$ cat src/rtl/uart_tx_fifo_if.sv
// Handshake bundle for uart_tx_fifo: producer write port and transmitter start/data/ready port.
// The slave modport is the FIFO's view; master is the surrounding system (producer + transmitter).
interface uart_tx_fifo_if;
    logic       wr_valid;
    logic [7:0] wr_data;
    logic       wr_ready;
    logic       tx_start;
    logic [7:0] tx_data;
    logic       tx_ready;

    modport slave (
        input  wr_valid, wr_data, tx_ready,
        output wr_ready, tx_start, tx_data
    );

    modport master (
        output wr_valid, wr_data, tx_ready,
        input  wr_ready, tx_start, tx_data
    );
endinterface

$ cat src/rtl/uart_tx_fifo.sv
// Byte FIFO feeding the UART transmitter one byte at a time through its start/data/ready handshake.
// Order is preserved and at most one byte is in flight at the transmitter.
module uart_tx_fifo #(
    parameter int DEPTH = 16
) (
    input  logic                   clk,
    input  logic                   rst_n,
    uart_tx_fifo_if.slave          bus,
    output logic                   overflow,
    output logic [$clog2(DEPTH):0] count,
    output logic                   idle
);
    localparam int AW = $clog2(DEPTH);
    localparam int CW = AW + 1;
    localparam logic [CW-1:0] FULL = CW'(DEPTH);

    typedef enum logic [1:0] {IDLE, ISSUE, GUARD, WAIT} state_t;

    state_t        state;
    logic [7:0]    mem [DEPTH];
    logic [AW-1:0] rdPtr;
    logic [AW-1:0] wrPtr;
    logic          wrAccept;
    logic          pop;

    // Full/empty come from the registered count only; pointers just wrap.
    assign bus.wr_ready = (count != FULL);
    assign wrAccept     = bus.wr_valid && bus.wr_ready;
    assign pop          = (state == IDLE) && (count != '0) && bus.tx_ready;
    assign idle         = (count == '0) && (state == IDLE);

    always_ff @(posedge clk) begin
        if (wrAccept) begin
            mem[wrPtr] <= bus.wr_data;
        end
    end

    always_ff @(posedge clk or negedge rst_n) begin
        if (!rst_n) begin
            state        <= IDLE;
            rdPtr        <= '0;
            wrPtr        <= '0;
            count        <= '0;
            overflow     <= 1'b0;
            bus.tx_start <= 1'b0;
            bus.tx_data  <= '0;
        end else begin
            overflow <= bus.wr_valid && !bus.wr_ready;

            if (wrAccept) begin
                wrPtr <= wrPtr + 1'b1;
            end

            case ({wrAccept, pop})
                2'b10:   count <= count + 1'b1;
                2'b01:   count <= count - 1'b1;
                default: count <= count;
            endcase

            // GUARD skips tx_ready: the transmitter only drops it a cycle after sampling start.
            case (state)
                IDLE: begin
                    if (pop) begin
                        bus.tx_data  <= mem[rdPtr];
                        rdPtr        <= rdPtr + 1'b1;
                        bus.tx_start <= 1'b1;
                        state        <= ISSUE;
                    end
                end
                ISSUE: begin
                    bus.tx_start <= 1'b0;
                    state        <= GUARD;
                end
                GUARD: begin
                    state <= WAIT;
                end
                WAIT: begin
                    if (bus.tx_ready) begin
                        state <= IDLE;
                    end
                end
                default: begin
                    bus.tx_start <= 1'b0;
                    state        <= IDLE;
                end
            endcase
        end
    end
endmodule

$ cat src/flat_wrapper.sv
// flat-port wrapper written by rule: the top's interface ports become plain ports
module uart_tx_fifo_flat 
#(
    parameter int DEPTH = 16
)
  (clk, rst_n, overflow, count, idle, bus_wr_valid, bus_wr_data, bus_tx_ready, bus_wr_ready, bus_tx_start, bus_tx_data);
  uart_tx_fifo_if bus_i ();
  input  logic clk;
  input  logic rst_n;
  output logic overflow;
  output logic [$clog2(DEPTH):0] count;
  output logic idle;
  input wire logic [$bits(bus_i.wr_valid)-1:0] bus_wr_valid;
  input wire logic [$bits(bus_i.wr_data)-1:0] bus_wr_data;
  input wire logic [$bits(bus_i.tx_ready)-1:0] bus_tx_ready;
  output wire logic [$bits(bus_i.wr_ready)-1:0] bus_wr_ready;
  output wire logic [$bits(bus_i.tx_start)-1:0] bus_tx_start;
  output wire logic [$bits(bus_i.tx_data)-1:0] bus_tx_data;
  assign bus_i.wr_valid = bus_wr_valid;
  assign bus_i.wr_data = bus_wr_data;
  assign bus_i.tx_ready = bus_tx_ready;
  assign bus_wr_ready = bus_i.wr_ready;
  assign bus_tx_start = bus_i.tx_start;
  assign bus_tx_data = bus_i.tx_data;
  uart_tx_fifo #(.DEPTH(DEPTH)) u_core (.clk(clk), .rst_n(rst_n), .bus(bus_i), .overflow(overflow), .count(count), .idle(idle));
endmodule
$ cat config.mk
export PLATFORM = ihp-sg13g2
export DESIGN_NAME = uart_tx_fifo_flat
export DESIGN_NICKNAME = d
export VERILOG_FILES = /design/src/rtl/uart_tx_fifo_if.sv /design/src/rtl/uart_tx_fifo.sv /design/src/flat_wrapper.sv
export SDC_FILE = /design/constraint.sdc
export NUM_CORES = 1
export LEC_CHECK = 0
export ABC_CLOCK_PERIOD_IN_PS = 1550
export BUFFER_PORTS_ARGS = -buffer_cell sg13g2_buf_2
export CORE_MARGIN = 20
export CORE_UTILIZATION = 45
export CTS_CLUSTER_SIZE = 8
export DETAILED_ROUTE_END_ITERATION = 10
export PLACE_DENSITY_LB_ADDON = 0.2
export SLEW_MARGIN = 20
export SYNTH_ARGS = -nofsm -noshare
export SYNTH_HDL_FRONTEND = slang
export SYNTH_SLANG_ARGS = --single-unit
$ cat constraint.sdc
create_clock -name clk -period 1.55 [get_ports clk]
set_input_delay 0 -clock clk [delete_from_list [all_inputs] [get_ports clk]]
set_output_delay 0 -clock clk [all_outputs]
set_load 0.05 [all_outputs]
==> run metrics, run 1 <==
Post-CTS Setup Bufs=0; area share of the largest cell type after synthesis=57.5%; sw frac=21.5%; register area=7500 um2; CP Capture Type=flop; Ys Warns=1; sequential share of power=50.7%; Chip Width=210 um; die area=44,200 um2; Cells after Synth=465; Seq/Total Area, Yosys=57.5%; Max Freq=712 MHz; Slew @ Worst Pin=454 ps; synthesized cell area=13,000 um2; Setup Skew=4.82 ps; max-cap check violation count=0; Comb power frac=23.3%; Root Buffer=buf_8; initial antenna violation count=0; htree depth=5; Clk pwr share=26.0%; core footprint=28,300 um2; Slew headroom=81.9%; Req. time, crit path=1800 ps; largest net degree at the start of global routing=17; PnR worst setup slack=146 ps; final-layout fill cell count=1,405; worst skew pair latency=370 ps; gr ovfl total=0; num rows=44; synth top area cells=dfrbpq_1 (58%), mux2_1 (19%), mux4_1 (12%); via/cell ratio=5.98; final number of setup-violating endpoints=0; R2R Setup Slk=150 ps; number of port buffers=28; clock buffer count from CTS=49; Tap Count=0; Worst R2R End=u_core.mem[2][3]; CTS tree=done; Hold Path Sink=u_core.state[0]; hpwl dp=15,200 um; Util after Layout=55.5%; max-fanout violation count=1; Multi-input gate area=4790 um2; violation count after the first detailed-route iteration=126; area leader, netlist=dfrbpq_1; R2R cell count=5; Final Critical Period=1400 ps; Cell Int Power=13.4 mW; Ports=29; simple-gate area share of the yosys netlist=3.86%; DRC=0; Final ANT Viol Nets=0; GRT Overall Usage=6.68%; CP max FO=8; Worst Hold Launch=bus_tx_ready; WL/cell=31.2 um; pwr dens=1080 nW/um2; status=finished, violations left; vias=4,107; Synth Area per Inst=28.0 um2; number of global-route vias before repair=4,619; CTS Buffer Depth=3; post-synth cell types=35; GPL Wtd Cong=0.472; Psw=3.65 mW; Synth top cells by count=dfrbpq_1 (153), mux2_1 (137), mux4_1 (40); post-synthesis register bit count=153; Fin Setup TNS=0 ps; CTS clock-pin slew for the worst setup and hold paths=30 ps; most frequent cell after synthesis=dfrbpq_1; n_diodes=0; violated checks=fanout limit; maximum vdd drop=12.4 mV; fraction of layout instances using a drive strength above 1=15.1%; WHS Path Cells=3; Area Overhead vs Synth=20.5%; startpoint types=flop; critical path class=flop to flop; fin nets=694; Max Slew Vio Count=0; setup slack at placement=94.0 ps; first-pass GRT wire length=33,000 um; clock sink total=153; R2R Path Start=u_core.count[2]; hold crit path type=input pin to flop; Pwr Total=17.0 mW; Total Wirelength=21,400 um; Die H=210 um; XOR/XNOR Fraction of Synth Area=1.11%; RSZ-0062 raised after global routing=no; Period Utilization, post-route=90.6%; compound-cell area share of the yosys netlist=1.04%; largest family of logic cells by synthesized area=multiplexers; Leak=910 nW; final hold violation count=0; ys flop type=dfrbpq_1; drt pass-1 iters=4; mux cell area share after synthesis=30.8%; CP Data Arrival Time=1660 ps; Initial Utilization=46.1%
## cells in the final DEF (no fill, tap or decap), drive strengths merged, types with 2 or more instances in the layout
cell type / count
a21o: 2
a21oi: 3
a22oi: 2
and2: 2
buf: 127
dfrbpq: 153
dlygate4sd3: 11
inv: 14
mux2: 137
mux4: 40
nand2: 15
nand2b: 3
nand3: 6
nor2: 10
nor2b: 4
nor3: 5
nor4: 2
o21ai: 5
or2: 2
or3: 2
tiehi: 128
xnor2: 6
xor2: 4
## stage by stage
step | instances | hold WS [ps] | cell area [um2]
after floorplan | 592 | 97.0 | 13900
after global placement | 620 | 189 | 14000
after detailed placement | 620 | 202 | 14000
after CTS | 687 | 173 | 15700
after global routing | 687 | 172 | 15700
final | 687 | 182 | 15700
## critical path, stage by stage, from the launching register on
cell and delay, ps:
dfrbpq_1 230, nor4_2 80, a21o_2 190, nor3_2 130
nand2_1 420, mux2_1 230
## logic make-up after synthesis
kind of cell	Yosys count
buffers and inverters	57
other	1
flip-flops	153
AND/OR/NAND/NOR	54
multiplexers	177
XOR/XNOR	10
AO/OA/AOI/OAI	13
## repair_timing
action                                  in CTS  in global routing
endpoints found under the setup margin       0                  6
hold endpoints to repair                    76                  0
gates resized for setup                      0                  1
hold buffers                                11                  0
## flip-flops by register name, summed over array words and instances (netlist names)
signal and count:
u_core.bus.tx_data 8, u_core.bus.tx_start 1, u_core.count 5, u_core.mem 128, u_core.overflow 1, u_core.rdPtr 4
u_core.state 2, u_core.wrPtr 4
## power by group through the flow
| stage | clock [mW] | combinational [mW] | sequential (mW) |
|---|---|---|---|
| after floorplan | 0 | 3.12 | 8.64 |
| after global placement | 0 | 3.92 | 8.64 |
| after detailed placement | 0 | 3.96 | 8.68 |
| after CTS | 4.48 | 4.02 | 8.64 |
| after global routing | 4.67 | 4.26 | 8.78 |
| final | 4.43 | 3.97 | 8.63 |
## cell type report
| cell class | count | area share [%] |
|---|---|---|
| clock buffers | 49 | 9.58 |
| clock inverters | 7 | 0.243 |
| multi-input cells | 254 | 30.5 |
| tie cells | 128 | 5.92 |
| inverters | 7 | 0.243 |
| flip-flops and latches | 153 | 47.7 |
| repair buffers | 89 | 5.73 |
## metal layers
layer   wire (um)  global-route usage, %  part of all wire, %
Metal2      11000                   15.4                   51
Metal4         63                      0                 0.29
Metal5          0                      0                    0
Metal3      10400                   11.7                   48
## worst max path at each step
stage,startpoint,endpoint,cells past startpoint
finish,u_core.count[2],u_core.mem[2][3],5
global route,u_core.count[3],u_core.mem[6][6],5
CTS,u_core.count[3],u_core.mem[7][3],6
detailed placement,u_core.count[2],u_core.mem[7][1],6
global placement,u_core.count[2],u_core.mem[7][1],6
floorplan,u_core.count[0],u_core.mem[11][0],8
(Power assumes the default switching activity.)
==> inputs of run 2 (changes only) <==
PLACE_DENSITY_LB_ADDON = 0.08   (was 0.2)
==> run 2 against run 1 <==
- the flow still finishes with violations (fanout limit)
- largest power group unchanged
- clock power about the same
- sequential share of layout area fell by 0.20 points
- hold slack worse by 160 ps
- highest routed layer is now Metal5
- final area increased by 0.43%
- flip-flop and latch count did not move
- total power rose by 0.35%
- critical endpoint is now u_core.mem[10][6]
- critical path depth unchanged
- sequential power hardly changed
- critical path type unchanged
- routed wire length up 4.9%
==> run metrics, run 2 (synthesis gave the netlist of run 1 again) <==
CTS tree=done; max reg flops=128; Total Wirelength=22,500 um; clock sink total=153; max-fanout violation count=1; core footprint=28,300 um2; die area=44,200 um2; first-pass GRT wire length=34,300 um; Chip Width=210 um; Tap Count=0; drt pass-1 iters=4; non-filler cells in the finished layout=691; via/cell ratio=5.94; worst skew pair latency=370 ps; hold crit path type=input pin to flop; CP max FO=8; Util after Layout=55.8%; CTS clock-pin slew for the worst setup and hold paths=30 ps; WL/cell=32.5 um; num rows=44; final hold violation count=0; setup slack at placement=52.5 ps; Ports=29; gr ovfl total=0; Req. time, crit path=1800 ps; Slew headroom=78.9%; Leak=905 nW; maximum vdd drop=10.3 mV; Setup Skew=4.00 ps; initial antenna violation count=0; startpoint types=flop; CP Capture Type=flop; final number of setup-violating endpoints=0; htree depth=5; Top reg by flops=u_core.mem; CP Data Arrival Time=1740 ps; Period Utilization, post-route=96.2%; number of global-route vias before repair=4,599; biggest regs=u_core.mem (128), u_core.bus.tx_data (8), u_core.count (5); Multi-input gate area=4810 um2; vias=4,104; Cells after DPL=625; fraction of layout instances using a drive strength above 1=15.2%; Final Critical Period=1490 ps; GRT Overall Usage=7.03%; DRC=0; violation count after the first detailed-route iteration=119; clock buffer count from CTS=49; Max Freq=671 MHz; final-layout fill cell count=1,417; Die H=210 um; Initial Utilization=46.1%; commonest non-fill, non-tap cell in the layout=dfrbpq_1; hpwl dp=16,100 um; pwr dens=1080 nW/um2; Slew @ Worst Pin=529 ps; largest net degree at the start of global routing=17; number of port buffers=28; fin nets=698; Area Overhead vs Synth=21.0%; worst hold slack=21.5 ps; Max Slew Vio Count=0; max-cap check violation count=0; Final ANT Viol Nets=0; GPL Wtd Cong=0.476; RSZ-0062 raised after global routing=yes; violated checks=fanout limit; status=finished, violations left; register area=7500 um2; Root Buffer=buf_8; critical path class=flop to flop; PnR worst setup slack=59.6 ps; most frequent cells in the layout=dfrbpq_1 (153), mux2_1 (137), tiehi (128); Fin Setup TNS=0 ps; CTS Buffer Depth=3; n_diodes=0
-- run 2: cell count changes in the layout (fill, tap and decap cells not counted) --
cell           change
buf_1              +8
buf_2              -5
nand2_1            -4
nand2_2            +4
buf_8              +3
buf_4              -1
dlygate4sd3_1      -1
-- run 2: timing repair --
action	4_1_cts	5_1_grt
setup buffers	0	0
endpoints found under the hold margin	49	0
hold buffers	10	0
setup endpoints to repair	0	45
gates resized for setup	0	6
-- run 2: worst max-delay path, stage by stage, from the launching register on --
cell      delay [ps]
dfrbpq_1         230
nor4_2            80
a21o_2           190
nor3_2           150
nand2_1          480
mux2_1           240
-- run 2: metrics by stage --
stage	power, mW	area (um2)
6_report	17.1	15800
5_1_grt	17.8	15800
4_1_cts	17.2	15700
3_5_place_dp	12.7	14000
3_3_place_gp	12.7	14000
2_1_floorplan	11.8	13900
-- run 2: layer usage --
metal	wire length, um	vias to the layer above	track usage (%)
Metal5	17	-	0
Metal4	196	4	0
Metal3	10900	39	12.4
Metal2	11300	1890	16.1
Metal1	-	2171	-
-- run 2: final timing paths --
path                            slack (ps)           startpoint  cells past startpoint                    end
worst max-delay path                    60      u_core.count[3]                      5      u_core.mem[10][6]
min in group asynchronous              220                rst_n                      2        u_core.overflow
worst min-delay path                    20       bus_wr_data[1]                      3      u_core.mem[12][1]
max in group asynchronous              990                rst_n                      3  u_core.bus.tx_data[6]
worst max register to register          60      u_core.count[3]                      5      u_core.mem[10][6]
worst min register to register         290  u_core.bus.tx_start                      2    u_core.bus.tx_start
-- run 2: where the power goes --
group | total [mW] | internal [mW] | switching (mW)
registers | 8.66 | 7.91 | 0.756
logic | 4.01 | 2.43 | 1.59
clock network | 4.41 | 3.07 | 1.34
total | 17.1 | 13.4 | 3.68
-- run 2: area by class of cell --
class / count / share of cell area, %
multi-input cells: 254 / 30.5
tie cells: 128 / 5.89
clock buffers: 49 / 9.54
flip-flops and latches: 153 / 47.5
repair buffers: 93 / 6.04
clock inverters: 7 / 0.242
inverters: 7 / 0.242
==> inputs of run 3 (changes only) <==
CTS_BUF_LIST = sg13g2_buf_16   (was unset)
MAX_ROUTING_LAYER = Metal4   (was unset)
==> run 3 against run 2 <==
- the run still ends with fanout limit unresolved
- first-iteration DRC count shrank 5.0%
- sequential power barely moved
- register-to-register slack got worse by 50 ps
- combinational power about the same
- final cell count is 0.29% lower
- sequential share of layout area down 2.0 points
- routed wire length rose by 0.57%
- largest power group unchanged
- clock skew grew 3.0 ps
- clock power rose by 41%
- critical path depth is the same
- core utilization increased by 2.4 points
- hold slack improved by 57 ps
==> run metrics, run 3 (synthesis gave the netlist of run 1 again) <==
clock sink total=153; Slew headroom=78.7%; pwr dens=1150 nW/um2; R2R Path Start=u_core.count[3]; Leak=882 nW; Area Overhead vs Synth=26.3%; GPL Wtd Cong=0.584; first-pass GRT wire length=34,500 um; number of port buffers=28; non-filler cells in the finished layout=689; clock buffer count from CTS=49; Top reg by flops=u_core.mem; critical path startpoint=u_core.count[3]; status=finished, violations left; hold crit path type=input pin to flop; Max Slew Vio Count=0; num rows=44; worst skew pair latency=290 ps; startpoint types=flop; Chip Width=210 um; last element of the critical path=u_core.mem[2][6]; Final ANT Viol Nets=0; initial antenna violation count=0; max-fanout violation count=1; Util after Layout=58.2%; final-layout fill cell count=1,362; Period Utilization, post-route=99.1%; final hold violation count=0; Post-CTS Setup Bufs=0; R2R cell count=5; Final Critical Period=1540 ps; biggest regs=u_core.mem (128), u_core.bus.tx_data (8), u_core.count (5); critical path class=flop to flop; drt pass-1 iters=4; violation count after the first detailed-route iteration=113; largest net degree at the start of global routing=17; most frequent cells in the layout=dfrbpq_1 (153), mux2_1 (137), tiehi (128); setup slack at placement=52.5 ps; DRC=0; gr ovfl total=0; vias=4,072; Ports=29; hpwl dp=16,100 um; Tap Count=0; Pwr Total=18.9 mW; fin nets=696; Max Freq=651 MHz; Req. time, crit path=1710 ps; number of global-route vias before repair=4,616; Root Buffer=buf_16; Initial Utilization=46.1%; htree depth=5; CTS clock-pin slew for the worst setup and hold paths=20 ps; fraction of layout instances using a drive strength above 1=15.2%; CTS tree=done; Cells after DPL=625; Die H=210 um; Slew @ Worst Pin=534 ps; core footprint=28,300 um2; R2R Setup Slk=10 ps; CP Capture Type=flop; worst hold slack=78.3 ps; WL/cell=32.8 um; max reg flops=128; die area=44,200 um2; CP Data Arrival Time=1700 ps; Total Wirelength=22,600 um; n_diodes=0; GRT Overall Usage=9.78%; violated checks=fanout limit; commonest non-fill, non-tap cell in the layout=dfrbpq_1; final number of setup-violating endpoints=0; max-cap check violation count=0; maximum vdd drop=9.01 mV; RSZ-0062 raised after global routing=yes; Worst R2R End=u_core.mem[2][6]; PnR worst setup slack=14.3 ps; via/cell ratio=5.91; CP max FO=8; Setup Skew=6.95 ps; CTS Buffer Depth=3
run 3: cell types whose count changed in the layout (fill, tap and decap cells not counted):
cell / change
buf_16: +33
buf_8: -33
dlygate4sd3_1: -2
run 3: timing repair:
action,in CTS,in global routing
hold buffers,8,0
resized for setup,0,6
hold endpoints to repair,18,0
setup endpoints to repair,0,48
run 3: where the power goes:
part	internal [mW]	switching (mW)	total, mW
registers	7.92	0.749	8.67
clock network	4.59	1.61	6.20
logic	2.42	1.58	4.00
total	14.9	3.94	18.9
run 3: cell type report:
type                       count  area (um2)  area share, %
sequential                   153        7500           45.6
multi-input combinational    254        4810           29.2
inverter                       7        38.1          0.232
clock buffer                  49        2220           13.5
tie                          128         929           5.65
clock inverter                 7        38.1          0.232
timing repair buffer          91         920           5.59
run 3: worst min path at each step:
stage	startpoint	end	slack, ps	cells after the start
after floorplan	rst_n	u_core.bus.tx_data[0]	100	0
after global placement	bus_tx_ready	u_core.state[0]	190	2
after detailed placement	bus_tx_ready	u_core.state[0]	190	2
after CTS	bus_wr_data[4]	u_core.mem[5][4]	60	3
after global routing	bus_wr_data[4]	u_core.mem[14][4]	80	3
final	bus_wr_data[4]	u_core.mem[5][4]	80	3
run 3: worst max-delay path, cell delays in order, from the launching register on:
cell and delay (ps):
dfrbpq_1 230, nor4_2 80, a21o_2 200, nor3_2 160
nand2_1 490, mux2_1 240
run 3: metrics by stage:
| stage | TNS (ps) | cell area, um2 |
|---|---|---|
| after floorplan | 0 | 13900 |
| after global placement | 0 | 14000 |
| after detailed placement | 0 | 14000 |
| after CTS | 0 | 16400 |
| after global routing | -1140 | 16500 |
| final | 0 | 16500 |
run 3: layer usage:
layer   GRT usage, %  up-vias  routed length, um
Metal1             -     2168                  -
Metal2          16.3     1858              11400
Metal3          12.3       46              10900
Metal4             0        0                259
Metal5             -        -                  0
